This design was run with modified .lib files in place of the original ASAP7 PDK's. Gate delays, capacitances and power were changed (see the excerpt below), so these are not the results of the original ASAP7. The PDK's .lef, .gds and wire RC files are unchanged.

## src/rtl/spi_pkg.sv

```systemverilog
// Shared constants and FSM state type for the SPI register peripheral.
// Register map: five byte-wide control registers at 0x00..0x04.
package spi_pkg;

  localparam logic [6:0] ADDR_EN_OUT_7_0  = 7'h00;
  localparam logic [6:0] ADDR_EN_OUT_15_8 = 7'h01;
  localparam logic [6:0] ADDR_EN_PWM_7_0  = 7'h02;
  localparam logic [6:0] ADDR_EN_PWM_15_8 = 7'h03;
  localparam logic [6:0] ADDR_PWM_DUTY    = 7'h04;

  localparam int         FRAME_BITS = 16;
  localparam logic [6:0] MAX_ADDR   = 7'h04;

  typedef enum logic [1:0] {
    IDLE   = 2'd0,
    SHIFT  = 2'd1,
    COMMIT = 2'd2
  } state_t;

endpackage

```

## src/rtl/spi_peripheral_if.sv

```systemverilog
// SPI pin bundle (sclk, copi, ncs) between a bus master and the peripheral.
// Pins are asynchronous to the peripheral's system clock.
interface spi_peripheral_if;

  logic sclk;
  logic copi;
  logic ncs;

  modport master (output sclk, copi, ncs);
  modport slave  (input  sclk, copi, ncs);

endinterface

```

## src/rtl/sync_edge_detect.sv

```systemverilog
// Multi-flop synchronizer plus history flop for one asynchronous pin.
// Emits the synchronized level and single-cycle rise/fall pulses.
module sync_edge_detect #(
  parameter int   STAGES  = 2,
  parameter logic RST_VAL = 1'b0
) (
  input  logic clk,
  input  logic rst,
  input  logic d,
  output logic level,
  output logic rise,
  output logic fall
);

  logic [STAGES-1:0] sync_q;
  logic              hist_q;

  // Shift the pin through the synchronizer; keep last level for edges.
  always_ff @(posedge clk) begin
    if (rst) begin
      sync_q <= {STAGES{RST_VAL}};
      hist_q <= RST_VAL;
    end else begin
      sync_q <= {sync_q[STAGES-2:0], d};
      hist_q <= sync_q[STAGES-1];
    end
  end

  assign level = sync_q[STAGES-1];
  assign rise  = level & ~hist_q;
  assign fall  = ~level & hist_q;

endmodule

```

## src/rtl/spi_peripheral.sv

```systemverilog
// SPI mode-0 write-only register peripheral with five control registers.
// Frames are 16 bits MSB-first: W bit, 7-bit address, data byte.
module spi_peripheral
  import spi_pkg::*;
#(
  parameter int SYNC_STAGES = 2
) (
  input  logic                    clk,
  input  logic                    rst,
  spi_peripheral_if.slave         spi,
  output logic [7:0]              en_reg_out_7_0,
  output logic [7:0]              en_reg_out_15_8,
  output logic [7:0]              en_reg_pwm_7_0,
  output logic [7:0]              en_reg_pwm_15_8,
  output logic [7:0]              pwm_duty_cycle
);

  logic sclk_lvl, sclk_rise, sclk_fall;
  logic copi_lvl, copi_rise, copi_fall;
  logic ncs_lvl, ncs_rise, ncs_fall;
  logic unused_edges;

  state_t      state;
  logic [15:0] shreg;
  logic [4:0]  bit_cnt;
  logic        frame_ok;

  sync_edge_detect #(
    .STAGES  (SYNC_STAGES),
    .RST_VAL (1'b0)
  ) u_sclk (
    .clk   (clk),
    .rst   (rst),
    .d     (spi.sclk),
    .level (sclk_lvl),
    .rise  (sclk_rise),
    .fall  (sclk_fall)
  );

  sync_edge_detect #(
    .STAGES  (SYNC_STAGES),
    .RST_VAL (1'b0)
  ) u_copi (
    .clk   (clk),
    .rst   (rst),
    .d     (spi.copi),
    .level (copi_lvl),
    .rise  (copi_rise),
    .fall  (copi_fall)
  );

  sync_edge_detect #(
    .STAGES  (SYNC_STAGES),
    .RST_VAL (1'b1)
  ) u_ncs (
    .clk   (clk),
    .rst   (rst),
    .d     (spi.ncs),
    .level (ncs_lvl),
    .rise  (ncs_rise),
    .fall  (ncs_fall)
  );

  // Mode 0 needs only the sclk rise, copi level and ncs edges.
  assign unused_edges = ^{sclk_lvl, sclk_fall, copi_rise,
                          copi_fall, ncs_lvl};

  assign frame_ok = (bit_cnt == 5'(FRAME_BITS))
                  & shreg[15]
                  & (shreg[14:8] <= MAX_ADDR);

  // Frame FSM: collect bits while selected, evaluate once on deselect.
  always_ff @(posedge clk) begin
    if (rst) begin
      state           <= IDLE;
      shreg           <= '0;
      bit_cnt         <= '0;
      en_reg_out_7_0  <= '0;
      en_reg_out_15_8 <= '0;
      en_reg_pwm_7_0  <= '0;
      en_reg_pwm_15_8 <= '0;
      pwm_duty_cycle  <= '0;
    end else begin
      unique case (state)
        IDLE: begin
          if (ncs_fall) begin
            state   <= SHIFT;
            shreg   <= '0;
            bit_cnt <= '0;
          end
        end
        SHIFT: begin
          if (ncs_rise) begin
            state <= COMMIT;
          end else if (sclk_rise) begin
            shreg <= {shreg[14:0], copi_lvl};
            if (bit_cnt != 5'd17) begin
              bit_cnt <= bit_cnt + 5'd1;
            end
          end
        end
        COMMIT: begin
          state <= IDLE;
          if (frame_ok) begin
            case (shreg[14:8])
              ADDR_EN_OUT_7_0:  en_reg_out_7_0  <= shreg[7:0];
              ADDR_EN_OUT_15_8: en_reg_out_15_8 <= shreg[7:0];
              ADDR_EN_PWM_7_0:  en_reg_pwm_7_0  <= shreg[7:0];
              ADDR_EN_PWM_15_8: en_reg_pwm_15_8 <= shreg[7:0];
              ADDR_PWM_DUTY:    pwm_duty_cycle  <= shreg[7:0];
              default: ;
            endcase
          end
        end
        default: state <= IDLE;
      endcase
    end
  end

endmodule
```

## src/flat_wrapper.sv

```systemverilog
// flat-port wrapper written by rule: the top's interface ports become plain ports
module spi_peripheral_flat import spi_pkg::*;
#(
  parameter int SYNC_STAGES = 2
)
  (clk, rst, en_reg_out_7_0, en_reg_out_15_8, en_reg_pwm_7_0, en_reg_pwm_15_8, pwm_duty_cycle, spi_sclk, spi_copi, spi_ncs);
  spi_peripheral_if spi_i ();
  input  logic clk;
  input  logic rst;
  output logic [7:0] en_reg_out_7_0;
  output logic [7:0] en_reg_out_15_8;
  output logic [7:0] en_reg_pwm_7_0;
  output logic [7:0] en_reg_pwm_15_8;
  output logic [7:0] pwm_duty_cycle;
  input wire logic [$bits(spi_i.sclk)-1:0] spi_sclk;
  input wire logic [$bits(spi_i.copi)-1:0] spi_copi;
  input wire logic [$bits(spi_i.ncs)-1:0] spi_ncs;
  assign spi_i.sclk = spi_sclk;
  assign spi_i.copi = spi_copi;
  assign spi_i.ncs = spi_ncs;
  spi_peripheral #(.SYNC_STAGES(SYNC_STAGES)) u_core (.clk(clk), .rst(rst), .spi(spi_i), .en_reg_out_7_0(en_reg_out_7_0), .en_reg_out_15_8(en_reg_out_15_8), .en_reg_pwm_7_0(en_reg_pwm_7_0), .en_reg_pwm_15_8(en_reg_pwm_15_8), .pwm_duty_cycle(pwm_duty_cycle));
endmodule
```

## config.mk

```make
export PLATFORM = asap7
export DESIGN_NAME = spi_peripheral_flat
export DESIGN_NICKNAME = d
export VERILOG_FILES = /design/src/rtl/spi_pkg.sv /design/src/rtl/spi_peripheral_if.sv /design/src/rtl/sync_edge_detect.sv /design/src/rtl/spi_peripheral.sv /design/src/flat_wrapper.sv
export SDC_FILE = /design/constraint.sdc
export NUM_CORES = 1
export LEC_CHECK = 0
export BC_NLDM_LIB_FILES = /design/modified/asap7sc7p5t_AO_RVT_FF_nldm_211120.lib /design/modified/asap7sc7p5t_INVBUF_RVT_FF_nldm_220122.lib /design/modified/asap7sc7p5t_OA_RVT_FF_nldm_211120.lib /design/modified/asap7sc7p5t_SIMPLE_RVT_FF_nldm_211120.lib /design/modified/asap7sc7p5t_SEQ_RVT_FF_nldm_220123.lib
export BUFFER_PORTS_ARGS = -buffer_cell BUFx2_ASAP7_75t_R
export CORE_ASPECT_RATIO = 0.6
export CORE_MARGIN = 1.5
export CORE_UTILIZATION = 55
export CORNER = BC
export DETAILED_ROUTE_END_ITERATION = 8
export GPL_ROUTABILITY_DRIVEN = 1
export PLACE_DENSITY = 0.78
export SLEW_MARGIN = 10
export SYNTH_ARGS = -nofsm -noshare
export SYNTH_HDL_FRONTEND = slang
export SYNTH_SLANG_ARGS = --single-unit
```

## constraint.sdc

```tcl
# times in ps, capacitances in fF
create_clock -name clk -period 540 [get_ports clk]
set_input_delay 27 -clock clk [delete_from_list [all_inputs] [get_ports clk]]
set_output_delay 27 -clock clk [all_outputs]
set_load 5 [all_outputs]
```

## asap7_excerpts/config.mk

```make
# From asap7/config.mk (excerpt)
# The design's config.mk overrides what is set with ?=.
export DONT_USE_CELLS          = *x1p*_ASAP7* *xp*_ASAP7*
export DONT_USE_CELLS          += SDF* ICG*
export PLACE_DENSITY ?= 0.60
export MIN_ROUTING_LAYER       ?= M2
export MIN_CLK_ROUTING_LAYER   ?= M4
export MAX_ROUTING_LAYER       ?= M7
```

## asap7_excerpts/tech.lef

```lef
# From asap7/lef/asap7_tech_1x_201209.lef (excerpt)
LAYER M1
  TYPE ROUTING ;
  DIRECTION VERTICAL ;
  PITCH 0.036 ;
  WIDTH 0.018 ;
END M1
LAYER M2
  TYPE ROUTING ;
  DIRECTION HORIZONTAL ;
  WIDTH 0.018 ;
  PITCH 0.045 0.036 ;
END M2
LAYER M3
  TYPE ROUTING ;
  DIRECTION VERTICAL ;
  PITCH 0.036 ;
  WIDTH 0.018 ;
END M3
LAYER M4
  TYPE ROUTING ;
  DIRECTION HORIZONTAL ;
  PITCH 0.048 ;
  WIDTH 0.024 ;
END M4
LAYER M5
  TYPE ROUTING ;
  DIRECTION VERTICAL ;
  PITCH 0.048 ;
  WIDTH 0.024 ;
END M5
LAYER M6
  TYPE ROUTING ;
  DIRECTION HORIZONTAL ;
  PITCH 0.064 ;
  WIDTH 0.032 ;
END M6
LAYER M7
  TYPE ROUTING ;
  DIRECTION VERTICAL ;
  PITCH 0.064 ;
  WIDTH 0.032 ;
  TYPE ROUTING ;
  DIRECTION VERTICAL ;
END M7
# From asap7/lef/asap7sc7p5t_28_R_1x_220121a.lef (excerpt)
SITE asap7sc7p5t
  CLASS CORE ;
  SIZE 0.054 BY 0.270 ;
END asap7sc7p5t
```

## asap7_excerpts/setRC.tcl

```tcl
# From asap7/setRC.tcl (excerpt)
# kohm/um and fF/um, for estimates until the routed wires are extracted.
set_layer_rc -layer M2 -resistance 4.62311E-02 -capacitance 1.84542E-01
set_layer_rc -layer M3 -resistance 3.63251E-02 -capacitance 1.53955E-01
set_layer_rc -layer M4 -resistance 2.03083E-02 -capacitance 1.89434E-01
set_layer_rc -layer M5 -resistance 1.93005E-02 -capacitance 1.71593E-01
set_layer_rc -layer M6 -resistance 1.18619E-02 -capacitance 1.76146E-01
set_layer_rc -layer M7 -resistance 1.25311E-02 -capacitance 1.47030E-01
set_wire_rc -signal -resistance 3.23151E-02 -capacitance 1.73323E-01
set_wire_rc -clock -resistance 5.13971E-02 -capacitance 1.44549E-01
```

## asap7_excerpts/modified/cells.lib

```liberty
/* modified .lib (not the original values) */
/* An excerpt, not the whole library; the values are the modified ones that the flow read. It holds,
   for a selection of cell families, the type with the most instances after synthesis (run 1). Some
   cells of the worst setup path after synthesis (run 1) are included. Delay tables are given for
   some arcs of that path, cut to the rows and columns near its slews and loads. Where several
   tables fit an arc's edges, the slowest sets its delay; tables that set no delay on this path are
   left out. Further tables are examples, with their first few index points only. All files have the
   units and conditions of the first. Other cells, attributes and tables are omitted. */
/* /design/modified/asap7sc7p5t_AO_RVT_FF_nldm_211120.lib (modified) */
library (asap7sc7p5t_AO_RVT_FF_nldm_211120) {
  delay_model : table_lookup;
  capacitive_load_unit (1,ff);
  leakage_power_unit : "1pW";
  time_unit : "1ps";
  voltage_unit : "1V";
  nom_voltage : 0.77;
  lu_table_template (delay_template_7x7_x1) {
    variable_1 : input_net_transition;
    variable_2 : total_output_net_capacitance;
  }
  cell (AOI21x1_ASAP7_75t_R) {
    area : 0.11664;
    leakage_power () {
      value : 64.6341;
    }
    pin (Y) {
      direction : output;
      function : "(!A1 * !B) + (!A2 * !B)";
      max_capacitance : 23.04;
      timing () {
        related_pin : "A1";
        timing_sense : negative_unate;
        timing_type : combinational;
        cell_rise (delay_template_7x7_x1) {
          index_1 ("5, 10, 20");
          index_2 ("0.36, 0.72, 1.44");
          values ( \
            "7.75858, 9.10568, 11.6724", \
            "8.98086, 10.4784, 13.0896", \
            "10.6531, 12.3775, 15.4561" \
          );
        }
      }
    }
    pin (A1) {
      direction : input;
      capacitance : 0.805863;
      rise_capacitance : 0.795132;
      fall_capacitance : 0.805863;
    }
    pin (A2) {
      direction : input;
      capacitance : 0.70835;
      rise_capacitance : 0.707746;
      fall_capacitance : 0.70835;
    }
    pin (B) {
      direction : input;
      capacitance : 0.807053;
      rise_capacitance : 0.807053;
      fall_capacitance : 0.805435;
    }
  }
}
/* /design/modified/asap7sc7p5t_INVBUF_RVT_FF_nldm_220122.lib (modified) */
library (asap7sc7p5t_INVBUF_RVT_FF_nldm_211120) {
  lu_table_template (delay_template_7x7_x1) {
    variable_1 : input_net_transition;
    variable_2 : total_output_net_capacitance;
  }
  cell (BUFx2_ASAP7_75t_R) {
    area : 0.0729;
    leakage_power () {
      value : 84.3692;
    }
    pin (Y) {
      direction : output;
      function : "A";
      max_capacitance : 92.16;
    }
    pin (A) {
      direction : input;
      capacitance : 0.513567;
      rise_capacitance : 0.513567;
      fall_capacitance : 0.513268;
    }
  }
  cell (BUFx6f_ASAP7_75t_R) {
    area : 0.1458;
    pin (Y) {
      direction : output;
      function : "A";
      max_capacitance : 184.32;
      timing () {
        related_pin : "A";
        timing_sense : positive_unate;
        timing_type : combinational;
        cell_rise (delay_template_7x7_x1) {
          index_1 ("10, 20");
          index_2 ("2.88, 5.76, 11.52");
          values ( \
            "14.1583, 16.0343, 19.2666", \
            "16.9723, 18.8701, 22.1164" \
          );
        }
      }
    }
    pin (A) {
      direction : input;
      capacitance : 1.18651;
      rise_capacitance : 1.18651;
      fall_capacitance : 1.18336;
    }
  }
  cell (INVx1_ASAP7_75t_R) {
    area : 0.04374;
    leakage_power () {
      value : 24.4622;
    }
    pin (Y) {
      direction : output;
      function : "!A";
      max_capacitance : 46.08;
      timing () {
        related_pin : "A";
        timing_sense : negative_unate;
        timing_type : combinational;
        cell_fall (delay_template_7x7_x1) {
          index_1 ("40, 80, 160");
          index_2 ("0.72, 1.44");
          values ( \
            "8.69645, 12.1055", \
            "10.7937, 15.3682", \
            "13.0607, 19.1626" \
          );
        }
      }
    }
    pin (A) {
      direction : input;
      capacitance : 0.635856;
      rise_capacitance : 0.635821;
      fall_capacitance : 0.635856;
    }
  }
}
/* /design/modified/asap7sc7p5t_OA_RVT_FF_nldm_211120.lib (modified) */
library (asap7sc7p5t_OA_RVT_FF_nldm_211120) {
  lu_table_template (delay_template_7x7_x1) {
    variable_1 : input_net_transition;
    variable_2 : total_output_net_capacitance;
  }
  power_lut_template (power_template_7x7_x1) {
    variable_1 : input_transition_time;
    variable_2 : total_output_net_capacitance;
  }
  cell (OA211x2_ASAP7_75t_R) {
    area : 0.11664;
    leakage_power () {
      value : 69.2181;
    }
    pin (Y) {
      direction : output;
      function : "(A1 * B * C) + (A2 * B * C)";
      max_capacitance : 92.16;
      timing () {
        related_pin : "B";
        timing_sense : positive_unate;
        timing_type : combinational;
        when : "(A1 * !A2 * C)";
        cell_rise (delay_template_7x7_x1) {
          index_1 ("10, 20");
          index_2 ("1.44, 2.88");
          values ( \
            "29.6166, 33.6673", \
            "32.6271, 36.6785" \
          );
        }
      }
      internal_power () {
        related_pin : "C";
        when : "(!A1 * A2 * B)";
        rise_power (power_template_7x7_x1) {
          index_1 ("5, 10");
          index_2 ("1.44, 2.88");
          values ( \
            "0.314432, 0.322652", \
            "0.311516, 0.319458" \
          );
        }
      }
    }
    pin (A1) {
      direction : input;
      capacitance : 0.438344;
      rise_capacitance : 0.434678;
      fall_capacitance : 0.438344;
    }
    pin (A2) {
      direction : input;
      capacitance : 0.462039;
      rise_capacitance : 0.461754;
      fall_capacitance : 0.462039;
    }
    pin (B) {
      direction : input;
      capacitance : 0.353984;
      rise_capacitance : 0.353984;
      fall_capacitance : 0.348536;
    }
    pin (C) {
      direction : input;
      capacitance : 0.362281;
      rise_capacitance : 0.362281;
      fall_capacitance : 0.355705;
    }
  }
}
/* /design/modified/asap7sc7p5t_SIMPLE_RVT_FF_nldm_211120.lib (modified) */
library (asap7sc7p5t_SIMPLE_RVT_FF_nldm_250407) {
  lu_table_template (delay_template_7x7) {
    variable_1 : input_net_transition;
    variable_2 : total_output_net_capacitance;
  }
  power_lut_template (power_template_7x7) {
    variable_1 : input_transition_time;
    variable_2 : total_output_net_capacitance;
  }
  cell (AND4x1_ASAP7_75t_R) {
    area : 0.10206;
    cell_leakage_power : 27.9905;
    leakage_power () {
      value : 27.9905;
    }
    pin (Y) {
      direction : output;
      function : "(A * B * C * D)";
      max_capacitance : 46.08;
      timing () {
        related_pin : "A";
        timing_sense : positive_unate;
        timing_type : combinational;
        cell_rise (delay_template_7x7) {
          index_1 ("5, 10");
          index_2 ("0.72, 1.44, 2.88");
          values ( \
            "19.0343, 21.9196, 26.763", \
            "20.1919, 23.0759, 27.9072" \
          );
        }
      }
    }
    pin (A) {
      direction : input;
      capacitance : 0.65759;
      rise_capacitance : 0.656388;
      fall_capacitance : 0.65759;
    }
    pin (B) {
      direction : input;
      capacitance : 0.613859;
      rise_capacitance : 0.613859;
      fall_capacitance : 0.603316;
    }
    pin (C) {
      direction : input;
      capacitance : 0.612111;
      rise_capacitance : 0.612111;
      fall_capacitance : 0.600632;
    }
    pin (D) {
      direction : input;
      capacitance : 0.630056;
      rise_capacitance : 0.630056;
      fall_capacitance : 0.617848;
    }
  }
  cell (MAJx2_ASAP7_75t_R) {
    area : 0.13122;
    cell_leakage_power : 71.4868;
    leakage_power () {
      value : 71.4868;
    }
    pin (Y) {
      direction : output;
      function : "(A * B) + (A * C) + (B * C)";
      max_capacitance : 92.16;
      timing () {
        related_pin : "A";
        timing_sense : positive_unate;
        timing_type : combinational;
        cell_rise (delay_template_7x7) {
          index_1 ("5, 10");
          index_2 ("1.44, 2.88");
          values ( \
            "19.5926, 22.6238", \
            "21.2954, 24.322" \
          );
        }
      }
    }
    pin (A) {
      direction : input;
      capacitance : 0.633685;
      rise_capacitance : 0.633685;
      fall_capacitance : 0.633392;
    }
    pin (B) {
      direction : input;
      capacitance : 1.20067;
      rise_capacitance : 1.19006;
      fall_capacitance : 1.20067;
    }
    pin (C) {
      direction : input;
      capacitance : 1.03398;
      rise_capacitance : 1.03153;
      fall_capacitance : 1.03398;
    }
  }
  cell (NAND2x1_ASAP7_75t_R) {
    area : 0.08748;
    cell_leakage_power : 64.2601;
    leakage_power () {
      value : 64.2601;
    }
    pin (Y) {
      direction : output;
      function : "(!A) + (!B)";
      max_capacitance : 46.08;
      timing () {
        related_pin : "B";
        timing_sense : negative_unate;
        timing_type : combinational;
        cell_rise (delay_template_7x7) {
          index_1 ("5, 10");
          index_2 ("0.72, 1.44, 2.88");
          values ( \
            "8.65916, 11.5538, 17.0653", \
            "10.8474, 13.7838, 19.3074" \
          );
        }
      }
      internal_power () {
        related_pin : "B";
        rise_power (power_template_7x7) {
          index_1 ("5, 10, 20");
          index_2 ("0.72, 1.44, 2.88");
          values ( \
            "0.202014, 0.220866, 0.238116", \
            "0.184248, 0.200605, 0.21963", \
            "0.177968, 0.187753, 0.20088" \
          );
        }
      }
    }
    pin (A) {
      direction : input;
      capacitance : 0.949502;
      rise_capacitance : 0.949502;
      fall_capacitance : 0.919873;
    }
    pin (B) {
      direction : input;
      capacitance : 0.950884;
      rise_capacitance : 0.949467;
      fall_capacitance : 0.950884;
    }
  }
  cell (NOR2x1_ASAP7_75t_R) {
    area : 0.08748;
    cell_leakage_power : 40.3682;
    leakage_power () {
      value : 40.3682;
    }
    pin (Y) {
      direction : output;
      function : "(!A * !B)";
      max_capacitance : 46.08;
      timing () {
        related_pin : "A";
        timing_sense : negative_unate;
        timing_type : combinational;
        cell_rise (delay_template_7x7) {
          index_1 ("5, 10");
          index_2 ("0.72, 1.44, 2.88");
          values ( \
            "7.61952, 9.74092, 13.8901", \
            "8.98815, 11.1773, 15.3472" \
          );
        }
      }
    }
    pin (A) {
      direction : input;
      capacitance : 0.893341;
      rise_capacitance : 0.863255;
      fall_capacitance : 0.893341;
    }
    pin (B) {
      direction : input;
      capacitance : 0.905436;
      rise_capacitance : 0.905436;
      fall_capacitance : 0.903829;
    }
  }
  cell (OR3x1_ASAP7_75t_R) {
    area : 0.08748;
    cell_leakage_power : 46.5963;
    leakage_power () {
      value : 46.5963;
    }
    pin (Y) {
      direction : output;
      function : "(A) + (B) + (C)";
      max_capacitance : 46.08;
    }
    pin (A) {
      direction : input;
      capacitance : 0.464123;
      rise_capacitance : 0.464123;
      fall_capacitance : 0.463252;
    }
    pin (B) {
      direction : input;
      capacitance : 0.435363;
      rise_capacitance : 0.427037;
      fall_capacitance : 0.435363;
    }
    pin (C) {
      direction : input;
      capacitance : 0.45885;
      rise_capacitance : 0.449546;
      fall_capacitance : 0.45885;
    }
  }
  cell (OR5x1_ASAP7_75t_R) {
    area : 0.11664;
    pin (Y) {
      direction : output;
      function : "(A) + (B) + (C) + (D) + (E)";
      max_capacitance : 46.08;
      timing () {
        related_pin : "B";
        timing_sense : positive_unate;
        timing_type : combinational;
        cell_fall (delay_template_7x7) {
          index_1 ("10, 20, 40");
          index_2 ("1.44, 2.88");
          values ( \
            "38.0948, 44.2796", \
            "40.5823, 46.7501", \
            "45.4981, 51.716" \
          );
        }
      }
    }
    pin (A) {
      direction : input;
      capacitance : 0.402811;
      rise_capacitance : 0.402811;
      fall_capacitance : 0.40146;
    }
    pin (B) {
      direction : input;
      capacitance : 0.370959;
      rise_capacitance : 0.36287;
      fall_capacitance : 0.370959;
    }
    pin (C) {
      direction : input;
      capacitance : 0.369537;
      rise_capacitance : 0.361054;
      fall_capacitance : 0.369537;
    }
    pin (D) {
      direction : input;
      capacitance : 0.369825;
      rise_capacitance : 0.360684;
      fall_capacitance : 0.369825;
    }
    pin (E) {
      direction : input;
      capacitance : 0.398771;
      rise_capacitance : 0.389047;
      fall_capacitance : 0.398771;
    }
  }
}
/* /design/modified/asap7sc7p5t_SEQ_RVT_FF_nldm_220123.lib (modified) */
library (asap7sc7p5t_SEQ_RVT_FF_nldm_220123) {
  lu_table_template (delay_template_7x7) {
    variable_1 : input_net_transition;
    variable_2 : total_output_net_capacitance;
  }
  power_lut_template (passive_power_template_7x1) {
    variable_1 : input_transition_time;
  }
  cell (DFFHQNx1_ASAP7_75t_R) {
    area : 0.2916;
    leakage_power () {
      value : 110.01;
    }
    pin (QN) {
      direction : output;
      function : "IQN";
      max_capacitance : 46.08;
      timing () {
        related_pin : "CLK";
        timing_sense : non_unate;
        timing_type : rising_edge;
        cell_rise (delay_template_7x7) {
          index_1 ("5, 10");
          index_2 ("1.44, 2.88, 5.76");
          values ( \
            "56.371, 64.65, 78.5072", \
            "58.7013, 66.9897, 80.8781" \
          );
        }
      }
    }
    pin (CLK) {
      direction : input;
      capacitance : 0.52723;
      rise_capacitance : 0.522623;
      fall_capacitance : 0.52723;
      internal_power () {
        when : "(!D * !QN)";
        fall_power (passive_power_template_7x1) {
          index_1 ("5, 10");
          values ( \
            "1.04381, 1.03539" \
          );
        }
      }
    }
    pin (D) {
      direction : input;
      capacitance : 0.627563;
      rise_capacitance : 0.627563;
      fall_capacitance : 0.625449;
    }
    ff (IQN,IQNN) {
      clocked_on : "CLK";
      next_state : "!D";
    }
  }
}
```

(results with the modified .lib)
Yosys cells after proc, flatten, opt, wreduce, memory -nomap -nowiden. Cells that the tools add are included.

Input bits: 5. Logic and storage cells: 59. Output and inout port bits: 40. Register bits after elaboration: 71.

Muxes and demuxes: 12. Bitwise logic cells: 8. Reductions and logical operators: 11. $lt $le $gt $ge: 1. Equality and inequality tests: 13. Add/sub/neg operators: 1.

Operators with widths (number): 16-bit 2-to-1 mux (3); 16-bit one-hot mux with 2 select lines (1); 5-bit 2-to-1 mux (4); 3-bit AND reduction (5); 7-bit by 2-bit == test with 1-bit output (second input constant) (2); 5-bit one-hot mux with 2 select lines (1); 2-bit by 1-bit inequality test with 1-bit output (second input constant) (4); 7-bit by 1-bit == test with 1-bit output (second input constant) (1); 7-bit by 3-bit == test with 1-bit output (second input constant) (1); 7-bit by 3-bit <= comparator with 1-bit output (second input constant) (1); 7-bit zero test (1); 5-bit by 1-bit adder with 5-bit output (second input constant) (1); 1-bit bitwise AND (5); 5-bit == test (second input constant) (1); 5-bit inequality test (second input constant) (1); 5-bit AND reduction (1); 2-bit 2-to-1 mux (2); 2-bit one-hot mux with 2 select lines (1); 4-bit AND reduction (1); 1-bit inverter (3); 2-bit by 1-bit == test with 1-bit output (second input constant) (1); 2-bit == test (second input constant) (1); 2-bit zero test (1); 2-bit inequality test (second input constant) (1); 2 further kinds (2).

Logic depth before layout (Yosys ltp). Gate-level depths: netlist (run 1).

Word-level depth: 5. Gate-level depth with buffers: 8. Gate-level depth less buffers: 5.

Modules after synthesis. Synthesis (run 1) repeated with hierarchy kept, for this count alone.

Cells, all modules: 386. Area, all modules: 48.260 sq um.

Modules (own cells, without submodules): spi_peripheral (area each 43.682 sq um, times used 1, seq. area each 18.371 sq um, cells each 355); sync_edge_detect (u_core.u_copi ...) (area each 1.502 sq um, times used 2, seq. area each 0.875 sq um, cells each 10); sync_edge_detect (u_core.u_ncs) (area each 1.575 sq um, times used 1, seq. area each 0.875 sq um, cells each 11).

Worst setup path after synthesis (run 1). No wires, ideal clock.

Path kind: reg2reg. Start point: register u_core.bit_cnt[0]. End point: register u_core.en_reg_out_15_8[6]. Slack: 260.7 ps. Arrival: 256.8 ps. Period minus slack after synthesis: 279.3 ps. Stages on the path, launching flop included: 9. Setup time: 22.6 ps. Path buffers: 3. Required time: 517.4 ps. Cells stage by stage: DFFHQNx1 INVx1 OR5x1 OR5x1 BUFx6f BUFx12f NAND2x1 OA211x2 BUFx6f.

Cells in the longest elaborated chain, start to end: 4.

Ends and longest elaborated chain: from (decl) (RTL line spi_peripheral.sv:25) `logic [4:0] bit_cnt;`; from (signal assigned) (RTL line spi_peripheral.sv:98) `bit_cnt <= bit_cnt + 5'd1;`; 5-bit == test (RTL line spi_peripheral.sv:68) `assign frame_ok = (bit_cnt == 5'(FRAME_BITS))`; 1-bit bitwise AND (RTL line spi_peripheral.sv:69) `& shreg[15]`; 1-bit bitwise AND (RTL line spi_peripheral.sv:70) `& (shreg[14:8] <= MAX_ADDR);`; 3-bit AND reduction (no source line); to (signal assigned) (RTL line spi_peripheral.sv:107) `ADDR_EN_OUT_15_8: en_reg_out_15_8 <= shreg[7:0];`; to (decl) (RTL line spi_peripheral.sv:12) `output logic [7:0] en_reg_out_15_8,`.

No other way between the ends. A chain may end at the register's enable or synchronous reset.

Final worst setup path (run 1).
Start point: register u_core.bit_cnt[0]. End point: register u_core.en_reg_pwm_7_0[6].

Cells in the longest elaborated chain, start to end: 4.

Ends and longest elaborated chain: 5-bit == test (RTL line spi_peripheral.sv:68); 1-bit bitwise AND (RTL line spi_peripheral.sv:69); 1-bit bitwise AND (RTL line spi_peripheral.sv:70); 3-bit AND reduction (no source line); to (signal assigned) (RTL line spi_peripheral.sv:108) `ADDR_EN_PWM_7_0: en_reg_pwm_7_0 <= shreg[7:0];`; to (decl) (RTL line spi_peripheral.sv:13) `output logic [7:0] en_reg_pwm_7_0,`.

No other way between the ends.

Cells and area after synthesis (run 1), for the excerpt's cell types.
Cells by type: DFFHQNx1 (number 71, area of all instances 20.704 sq um); INVx1 (number 64, area of all instances 2.799 sq um); OA211x2 (number 55, area of all instances 6.415 sq um); NAND2x1 (number 53, area of all instances 4.636 sq um); BUFx2 (number 46, area of all instances 3.353 sq um); OR3x1 (number 14, area of all instances 1.225 sq um); BUFx6f (number 11, area of all instances 1.604 sq um); NOR2x1 (number 8, area of all instances 0.700 sq um); OR5x1 (number 5, area of all instances 0.583 sq um); AND4x1 (number 4, area of all instances 0.408 sq um); AOI21x1 (number 2, area of all instances 0.233 sq um); MAJx2 (number 1, area of all instances 0.131 sq um); types not in the excerpt (13) (number 44, area of all instances 4.738 sq um); all cells (number 378, area of all instances 47.531 sq um).

Slew, load and delay along the worst setup path after synthesis (run 1). No wires, ideal clock.

Path kind: reg2reg. Clock arrival at the launching flip-flop: 0.0 ps.

Arc by arc: DFFHQNx1 (pins CLK to QN, transitions rise to rise, input transition 0.0 ps, output load 4.38 fF, cell delay 69.5 ps); INVx1 (pins A to Y, transitions rise to fall, input transition 52.1 ps, output load 1.44 fF, cell delay 13.1 ps); OR5x1 (pins B to Y, transitions fall to fall, input transition 16.7 ps, output load 1.98 fF, cell delay 42.1 ps); OR5x1 (pins D to Y, transitions fall to fall, input transition 22.2 ps, output load 1.18 fF, cell delay 43.1 ps); BUFx6f (pins A to Y, transitions fall to fall, input transition 17.1 ps, output load 8.02 fF, cell delay 20.3 ps); BUFx12f (pins A to Y, transitions fall to fall, input transition 11.6 ps, output load 5.60 fF, cell delay 15.9 ps); NAND2x1 (pins B to Y, transitions fall to rise, input transition 7.2 ps, output load 0.35 fF, cell delay 8.1 ps); OA211x2 (pins B to Y, transitions rise to rise, input transition 17.1 ps, output load 1.19 fF, cell delay 31.1 ps); BUFx6f (pins A to Y, transitions rise to rise, input transition 13.4 ps, output load 0.63 fF, cell delay 13.6 ps).

Arrival: 256.8 ps. Required time: 517.4 ps. Slack: 260.7 ps.

(results with the modified .lib)
==> impl_summary.txt, run 1 <==
----------------------------------------------------
[Worst setup path]
  Cell mode on critical path ... OR5x1
  Endpoint type of the worst setup path ... flop
  Largest stage delay, worst path ... 84 ps
  Path type of the worst setup path ... reg2reg
  Worst-path cell chain ... INVx1 -> OR5x1 -> OR5x1 -> NAND2x1 -> OA211x2
  Signal arrival time at the worst endpoint ... 344 ps
  R2r endpoint ... u_core.en_reg_pwm_7_0[6]
  Required time of the critical path ... 577 ps
  Worst setup slack for register-to-register paths ... 233 ps
  Biggest fanout along the worst timing path ... 16
  Cell depth of the worst flop-to-flop path ... 5
  Max stage delay cell, worst path ... OR5x1
  Type of element launching the critical path ... flop
  Startpoint of the lowest-slack register-to-register path ... u_core.bit_cnt[0]

[Synthesis]
  Simple-gate portion of the synthesized area ... 18.8%
  Yosys warning total ... 1
  Net count after synthesis ... 383
  Number of synthesized register bits ... 71
  Combinational family with the most area after synthesis ... buffers and inverters
  Adder and majority gate portion of the synthesized area ... 0.276%
  Sequential fraction of the synthesis area ... 43.6%
  Netlist area before placement ... 47.5 um^2
  Instance count of the mapped netlist ... 378
  Average cell area after synthesis ... 0.126 um^2
  Xor/xnor cell area share of the yosys netlist ... 0%
  Netlist cell types ... 25
  Area fraction in compound gates after synthesis ... 16.3%

[Pwr]
  Worst VDD drop ... 2020 uV
  Leakage component of the power ... 22.7 nW
  P per Cell Area ... 9400 nW/um^2

[Run status]
  Run status ... completed

[CTS]
  H-tree lvl count ... 3
  Clock tree sinks ... 71
  Cell chosen for the clock root ... BUFx4
  TritonCTS Buffers ... 9
  Clk buf depth ... 2
  Post-CTS Setup Repair Bufs ... 0
  Clock tree from TritonCTS ... built
  Worst-path clk slew ... 19 ps
  Clock insertion delay at the later pin of the skew report ... 51 ps

[Worst hold path]
  Class of the most critical hold timing path ... in2reg
  Depth of the worst hold-timing path ... 3
  Endpoint with the worst hold slack ... u_core.shreg[15]
  Hold Crit Start ... rst

[Cells and area]
  Diodes inserted ... 0
  Post-synthesis to final-layout area growth ... -0.798%
  Final instance area ... 47.2 um^2
  Final Net Count ... 369
  Fraction of layout cells with a size suffix above 1 ... 36.9%

[Die]
  Core area ... 84.2 um^2
  Row count ... 26
  Chip Width ... 15.0 um
  Die height ... 10.2 um
  Initial standard-cell utilization of the core ... 56.5%
  Area of the die ... 153 um^2
  I/O pin count ... 45

[Timing]
  Setup repair after global routing missed its margin ... no
  Final Critical Period ... 307 ps
  Count of final max-slew check failures ... 0
  Final Setup Violations ... 0
  Period utilisation layout ... 56.8%
  Final hold violation count ... 0
  Aggregate negative setup slack ... 0 ps
  Achievable Freq ... 3260 MHz
  Slew headroom ... 32.9%
  Worst Tran Pin Value ... 215 ps
  Worst setup margin ... 233 ps
  Post-Route Skew ... 3.35 ps

[Global route]
  Largest net degree at the start of global routing ... 46
  Global-route total usage across every layer ... 6.33%
  Remaining global-route overflow ... 0
  Number of global-route vias before repair ... 2548
  Global-route wire length before repair ... 1.23 mm

[Placement]
  Half-perimeter wire length after placement ... 505 um
  Placer Congestion ... 0.507
  Port bufs ... 44
  Post-DP Area ... 45.1 um^2
  Setup WS pre-CTS ... 240 ps

[Drt]
  Post-detailed-routing wire length ... 747 um
  Final routed DRC violation total ... 0
  Via count ... 2790
  Count of nets left with antenna violations after detail routing ... 0
  Wire length per cell ... 1.77 um
  Total iterations of the first detailed-routing run ... 4
  DRT iter0 DRCs ... 60
  Vias per cell ... 6.63

[Run]
  MaxCap Viol Count ... 0

----------------------------------------------------
## state kept, by name, indices dropped and copies added (netlist names)
signal and count:
u_core.shreg 16, u_core.en_reg_out_15_8 8, u_core.en_reg_out_7_0 8, u_core.en_reg_pwm_15_8 8
u_core.en_reg_pwm_7_0 8, u_core.pwm_duty_cycle 8, u_core.bit_cnt 5, u_core.state 2
u_core.u_copi.sync_q 2, u_core.u_ncs.sync_q 2, u_core.u_sclk.sync_q 2, u_core.u_ncs.hist_q 1
u_core.u_sclk.hist_q 1
## worst max path at each step
stage	start	endpoint	slack, ps	cells after the start
floorplan	u_core.bit_cnt[0]	u_core.en_reg_out_15_8[6]	261	8
global placement	u_core.bit_cnt[0]	u_core.en_reg_out_15_8[6]	241	4
detailed placement	u_core.bit_cnt[0]	u_core.en_reg_out_15_8[4]	240	5
CTS	u_core.bit_cnt[0]	u_core.en_reg_out_15_8[4]	238	5
global route	u_core.bit_cnt[0]	u_core.en_reg_out_15_8[0]	223	5
finish	u_core.bit_cnt[0]	u_core.en_reg_pwm_7_0[6]	233	5
## logic make-up after synthesis
logic type,count (synthesis)
AOI/OAI and AO/OA,66
DFF,71
and+or+nand+nor,99
buffers and inverters,141
adders and majority gates,1
## report_power, final
| group | switching (mW) | internal, mW | total, mW |
|---|---|---|---|
| sequential | 0.00268 | 0.288 | 0.291 |
| clock | 0.0692 | 0.0656 | 0.135 |
| combinational | 0.00936 | 0.00826 | 0.0176 |
## metal layers
| layer | global-route usage [%] | routed length, um | vias to the layer above |
|---|---|---|---|
| M6 | 0 | 0 | 0 |
| M3 | 9.95 | 306 | 167 |
| M4 | 3.23 | 75 | 30 |
| M5 | 1.60 | 14 | 0 |
| M2 | 16.3 | 350 | 1450 |
| M1 | - | - | 1143 |
| M7 | 0 | 0 | - |
## worst max-delay path: cells and delay by family (launching register included)
family | cells | cell delay, ps
flip-flops | 1 | 83
buffers and inverters | 1 | 15
AND/OR/NAND/NOR | 3 | 157
AO/OA/AOI/OAI | 1 | 33
## cells in the mapped netlist (all sizes together)
library cell / count / area, um^2
OAI22: 2 / 0.292
OR5: 5 / 0.583
AND2: 2 / 0.175
AND3: 2 / 0.175
DFFHQN: 71 / 20.7
BUF: 76 / 7.14
AO21: 2 / 0.175
OR3: 14 / 1.22
AOI21: 2 / 0.233
OA21: 3 / 0.306
NOR2: 8 / 0.700
OAI21: 1 / 0.117
AND4: 4 / 0.408
OA211: 55 / 6.42
MAJ: 1 / 0.131
INV: 65 / 2.86
AOI221: 1 / 0.204
OR4: 5 / 0.525
OR2: 6 / 0.525
NAND2: 53 / 4.64
## through the flow
stage          util, %  hold WS [ps]  std cells  power [mW]
2_1_floorplan        -          24.6        378       0.318
5_1_grt           56.0          3.30        421       0.452
3_5_place_dp      53.6          37.6        398       0.318
3_3_place_gp      53.6          37.5        398       0.318
4_1_cts           56.0          4.16        421       0.445
6_report          56.0          4.74        421       0.443
## placed cells by master, fill, tap and decap left out
| cell | instances |
|---|---|
| NOR2x1 | 8 |
| OR2x2 | 6 |
| OR5x1 | 5 |
| AOI221x1 | 1 |
| BUFx2 | 51 |
| AOI21x1 | 2 |
| AND3x1 | 2 |
| INVx4 | 1 |
| AND2x2 | 2 |
| DFFHQNx1 | 71 |
| OAI22x1 | 2 |
| AO21x1 | 2 |
| INVx3 | 3 |
| AND4x1 | 4 |
| OA21x2 | 3 |
| INVx2 | 1 |
| OR4x2 | 1 |
| OR3x1 | 14 |
| NAND2x1 | 53 |
| MAJx2 | 1 |
| OR4x1 | 4 |
| BUFx4 | 12 |
| INVx1 | 64 |
| OA211x2 | 55 |
| OAI21x1 | 1 |
## layout make-up
| class | count | area (um^2) |
|---|---|---|
| multi-input cells | 166 | 16.8 |
| fillers | 434 | 37.0 |
| inverters | 65 | 2.86 |
| clock buffers | 12 | 1.22 |
| clock inverters | 4 | 0.306 |
| flip-flops and latches | 71 | 20.7 |
| well taps | 52 | 1.52 |
| repair buffers | 51 | 3.72 |
## timing repair
item,in CTS,in global routing
gates resized for setup,0,0
setup endpoints to repair,0,0
hold endpoints to repair,8,0
hold buffers,7,0
Power figures use the tool's default switching activity.
==> run 2: changes to the inputs <==
clock period = 290 ps   (was 540 ps; I/O delays follow)
(results with the modified .lib)
==> impl_summary.txt, run 2 (synthesis gave the netlist of run 1 again) <==
----------------------------------------------------
[Worst setup path]
  Cell depth of the worst flop-to-flop path ... 5
  Signal arrival time at the worst endpoint ... 302 ps
  Largest stage delay, worst path ... 69 ps
  Total buffers and inverters traversed by the critical path ... 0
  Biggest fanout along the worst timing path ... 9
  Worst-path cell chain ... NAND2x1 -> OR5x1 -> OR4x1 -> NOR2x1 -> OA211x2
  Max stage delay cell, worst path ... DFFHQNx1
  Worst setup slack for register-to-register paths ... 25 ps
  Required time of the critical path ... 327 ps
  Startpoint of the lowest-slack register-to-register path ... u_core.shreg[14]
  R2r endpoint ... u_core.en_reg_pwm_15_8[3]
  Path type of the worst setup path ... reg2reg
  Family with the most delay on the worst path ... simple AND/OR/NAND/NOR gates
  Endpoint type of the worst setup path ... flop
  Type of element launching the critical path ... flop

[Die]
  Core area ... 84.2 um^2
  Row count ... 26
  Initial standard-cell utilization of the core ... 56.5%
  Area of the die ... 153 um^2
  I/O pin count ... 45
  Chip Width ... 15.0 um
  Die height ... 10.2 um

[Timing]
  Worst setup margin ... 25.0 ps
  Setup repair after global routing missed its margin ... no
  Final Setup Violations ... 0
  Achievable Freq ... 3770 MHz
  Period utilisation layout ... 91.4%
  Aggregate negative setup slack ... 0 ps
  Final hold violation count ... 0
  Final Critical Period ... 265 ps
  Count of final max-slew check failures ... 0
  Post-Route Skew ... 3.05 ps
  Slew headroom ... 50.8%
  Worst Tran Pin Value ... 158 ps

[Drt]
  Final routed DRC violation total ... 0
  Vias per cell ... 6.77
  Total iterations of the first detailed-routing run ... 2
  DRT iter0 DRCs ... 83
  Via count ... 2944
  Wire length per cell ... 1.83 um
  Count of nets left with antenna violations after detail routing ... 0
  Post-detailed-routing wire length ... 795 um

[CTS]
  H-tree lvl count ... 3
  TritonCTS Buffers ... 9
  Clock tree sinks ... 71
  Clk buf depth ... 2
  Clock insertion delay at the later pin of the skew report ... 51 ps
  Clock tree from TritonCTS ... built
  Cell chosen for the clock root ... BUFx4
  Worst-path clk slew ... 20 ps

[Cells and area]
  Fraction of layout cells with a size suffix above 1 ... 39.2%
  Diodes inserted ... 0
  Final Net Count ... 383
  Commonest cells after routing, fill and taps aside ... DFFHQNx1 (71), INVx1 (64), BUFx2 (56), OA211x2 (55), NAND2x1 (53)
  Most common library cell in the layout ignoring fill and taps ... DFFHQNx1
  Top reg by flops ... u_core.shreg
  Post-synthesis to final-layout area growth ... 2.48%
  Largest register FFs ... 16

[Pwr]
  Leakage component of the power ... 24.6 nW
  Worst VDD drop ... 4860 uV
  Total design power ... 882 uW
  P per Cell Area ... 18100 nW/um^2

[Global route]
  M2 track utilization from global routing ... 16.1%
  Number of global-route vias before repair ... 2636
  Global-route total usage across every layer ... 6.59%
  Most congested layer reported by global routing ... M2
  Largest net degree at the start of global routing ... 46
  GRT M4 Usage ... 3.08%
  Grt M3 use ... 11.2%
  Global-route wire length before repair ... 1.28 mm
  Remaining global-route overflow ... 0

[Placement]
  Setup WS pre-CTS ... 29.9 ps
  Placer Congestion ... 0.527
  Half-perimeter wire length after placement ... 547 um
  Port bufs ... 44

[Run status]
  Run status ... completed

[Worst hold path]
  Depth of the worst hold-timing path ... 5
  Hold Crit Start ... spi_copi
  Class of the most critical hold timing path ... in2reg
  Endpoint with the worst hold slack ... u_core.u_copi.sync_q[0]

[Run]
  MaxCap Viol Count ... 0

----------------------------------------------------
[run 2: cell types whose count changed in the layout (fill, tap and decap cells not counted), sizes merged]
cell / previous run / this run
BUF: 63 / 76
INV: 69 / 70
[run 2: worst max path at each step]
stage | start | end | slack [ps] | depth (start not counted)
final | u_core.shreg[14] | u_core.en_reg_pwm_15_8[3] | 25 | 5
after global routing | u_core.shreg[14] | u_core.en_reg_pwm_15_8[4] | 19 | 5
after CTS | u_core.shreg[14] | u_core.en_reg_pwm_15_8[3] | 28 | 5
after detailed placement | u_core.shreg[12] | u_core.en_reg_pwm_15_8[3] | 30 | 5
after global placement | u_core.shreg[12] | u_core.en_reg_pwm_15_8[4] | 30 | 5
after floorplan | u_core.bit_cnt[0] | u_core.en_reg_out_15_8[6] | 11 | 8
[run 2: area by class of cell]
class                   instances  area [um^2]
fillers                       429         35.4
flip-flops and latches         71         20.7
multi-input cells             166         16.8
repair buffers                 65         4.87
inverters                      65         2.86
clock buffers                  11         1.56
well taps                      52         1.52
clock inverters                 5        0.379
[run 2: worst reg2reg max path: cells and delay by family, from the launching register on]
kind / cells / stage delay (ps)
AO/OA/AOI/OAI: 1 / 38
flip-flops: 1 / 69
AND/OR/NAND/NOR: 4 / 145
[run 2: repair_timing]
action,in CTS,in global routing
setup buffers,0,0
hold buffers,12,0
gates resized for setup,0,0
endpoints found under the hold margin,12,0
[run 2: metal layers]
metal  wire length [um]  share of wire (%)  up-vias
M7                    0                  0        -
M3                  339                 43      175
M4                   88                 11       27
M5                   18                2.3        0
M1                    -                  -     1171
M6                    0                  0        0
M2                  348                 44     1571
[run 2: where the power goes]
part	switching [mW]	internal [mW]	leakage, nW	total [mW]
Sequential	0.00438	0.535	8.46	0.540
Combinational	0.0193	0.0164	14.7	0.0357
Clock	0.139	0.168	1.49	0.307
[run 2: through the flow]
step                utilization, %  std cells  hold WS (ps)  area, um^2
floorplan                        -        378          12.1        47.5
finish                        57.9        435          6.77        48.7
global placement              54.5        407          25.0        45.9
global route                  57.9        435          4.56        48.7
detailed placement            54.5        407          25.1        45.9
CTS                           57.9        435          5.86        48.7
==> run 3: changes to the inputs <==
CAP_MARGIN = 20   (was unset)
CORE_UTILIZATION = 47   (was 55)
MAX_ROUTING_LAYER = M5   (was unset)
PLACE_DENSITY = 0.68   (was 0.78)
(results with the modified .lib)
==> impl_summary.txt, run 3 (synthesis gave the netlist of run 1 again) <==
----------------------------------------------------
[Run status]
  Run status ... completed

[Timing]
  Worst Hold Margin ... 5.75 ps
  Count of final max-slew check failures ... 0
  Final Critical Period ... 265 ps
  Worst Tran Pin Value ... 159 ps
  Setup repair after global routing missed its margin ... no
  Final Setup Violations ... 0
  Achievable Freq ... 3770 MHz
  Post-Route Skew ... 3.55 ps
  Slew headroom ... 50.3%
  Final hold violation count ... 0
  Aggregate negative setup slack ... 0 ps
  Period utilisation layout ... 91.5%

[Cells and area]
  Final Net Count ... 383
  Post-route core utilization ... 49.9%
  Top reg by flops ... u_core.shreg
  Post-synthesis to final-layout area growth ... 2.94%
  Commonest cells after routing, fill and taps aside ... DFFHQNx1 (71), INVx1 (64), BUFx2 (56), OA211x2 (55), NAND2x1 (53)
  Largest register FFs ... 16
  Most common library cell in the layout ignoring fill and taps ... DFFHQNx1
  Diodes inserted ... 0
  Area used by multi-input combinational logic ... 16.8 um^2
  Fraction of layout cells with a size suffix above 1 ... 39.2%
  Sequential cell area ... 20.7 um^2
  Layout fillers ... 492

[CTS]
  Clock tree sinks ... 71
  Clk buf depth ... 2
  Post-CTS Setup Repair Bufs ... 0
  Worst-path clk slew ... 20 ps
  H-tree lvl count ... 3
  TritonCTS Buffers ... 9
  Clock tree from TritonCTS ... built
  Clock insertion delay at the later pin of the skew report ... 52 ps
  Cell chosen for the clock root ... BUFx4
  Number of gates resized after cts ... 0

[Pwr]
  P per Cell Area ... 18300 nW/um^2
  Leakage component of the power ... 24.7 nW
  Worst VDD drop ... 4630 uV

[Global route]
  Largest net degree at the start of global routing ... 46
  Number of global-route vias before repair ... 2627
  Remaining global-route overflow ... 0
  Global-route total usage across every layer ... 7.65%
  Global-route wire length before repair ... 1.28 mm

[Placement]
  Port bufs ... 44
  Placer Congestion ... 0.565
  Half-perimeter wire length after placement ... 542 um

[Worst setup path]
  Signal arrival time at the worst endpoint ... 302 ps
  Type of element launching the critical path ... flop
  Required time of the critical path ... 327 ps
  Max stage delay cell, worst path ... DFFHQNx1
  Worst-path cell chain ... NAND2x1 -> OR5x1 -> OR4x1 -> NOR2x1 -> OA211x2
  Endpoint type of the worst setup path ... flop
  Family with the most delay on the worst path ... simple AND/OR/NAND/NOR gates
  Total buffers and inverters traversed by the critical path ... 0
  Path type of the worst setup path ... reg2reg
  Biggest fanout along the worst timing path ... 9
  Largest stage delay, worst path ... 70 ps

[Die]
  I/O pin count ... 45
  Core area ... 98.0 um^2
  Area of the die ... 172 um^2
  Chip Width ... 16.0 um
  Row count ... 28
  Die height ... 10.8 um
  Initial standard-cell utilization of the core ... 48.5%

[Drt]
  Final routed DRC violation total ... 0
  Count of nets left with antenna violations after detail routing ... 0
  Wire length per cell ... 1.77 um
  Sum of routed wire segments on M2 ... 371 um
  Via count ... 2806
  DRT iter0 DRCs ... 88
  WL M3 ... 300 um
  M4 Wirelength ... 72 um
  Post-detailed-routing wire length ... 779 um
  Total iterations of the first detailed-routing run ... 3
  Vias per cell ... 6.39

[Worst hold path]
  Class of the most critical hold timing path ... in2reg

[Run]
  MaxCap Viol Count ... 0

----------------------------------------------------
==> run 3: cell count changes in the layout (fill, tap and decap cells not counted), sizes merged <==
| cell | before | now |
|---|---|---|
| BUF | 76 | 78 |
| INV | 70 | 68 |
==> run 3: final timing paths <==
check,from,to,slack [ps],depth (start not counted)
setup / recovery,u_core.shreg[14],u_core.en_reg_pwm_15_8[5],25,5
hold / removal,spi_sclk,u_core.u_sclk.sync_q[0],6,5
setup reg to reg,u_core.shreg[14],u_core.en_reg_pwm_15_8[5],25,5
hold reg to reg,u_core.u_ncs.sync_q[0],u_core.u_ncs.sync_q[1],47,1
==> run 3: layout make-up <==
| class | count | share of cell area [%] |
|---|---|---|
| Inverter | 65 | 5.84 |
| Tap cell | 56 | 3.34 |
| Multi-Input combinational cell | 166 | 34.4 |
| Clock inverter | 3 | 0.507 |
| Sequential cell | 71 | 42.3 |
| Timing Repair Buffer | 65 | 9.95 |
| Clock buffer | 13 | 3.67 |
==> run 3: timing repair <==
action / CTS / global route
hold endpoints to repair: 12 / 0
setup endpoints to repair: 0 / 0
hold buffers: 12 / 0
==> run 3: per-layer routing <==
metal | part of all wire, % | GRT usage (%) | vias up
M4 | 9.2 | 2.85 | 29
M2 | 48 | 14.5 | 1467
M5 | 4.4 | 2.45 | 0
M1 | - | - | 1171
M6 | 0 | - | 0
M7 | 0 | - | -
M3 | 39 | 9.21 | 139
==> run 3: stage by stage <==
step	setup WS (ps)	std cells	power, mW	area [um^2]
floorplan	10.7	378	0.592	47.5
global route	14.5	439	0.912	48.9
detailed placement	27.2	411	0.592	46.0
CTS	26.3	439	0.899	48.9
finish	24.6	439	0.896	48.9
global placement	28.9	411	0.592	46.0
==> run 3: report_power, final <==
part | internal [mW] | switching, mW
sequential | 0.536 | 0.00431
clock | 0.183 | 0.138
combinational | 0.0164 | 0.0191
total | 0.735 | 0.161
==> run 3: worst register-to-register path, stage delays in order (launching register included) <==
cell and delay [ps]:
DFFHQNx1 70, NAND2x1 12, OR5x1 49, OR4x1 53, NOR2x1 31, OA211x2 37
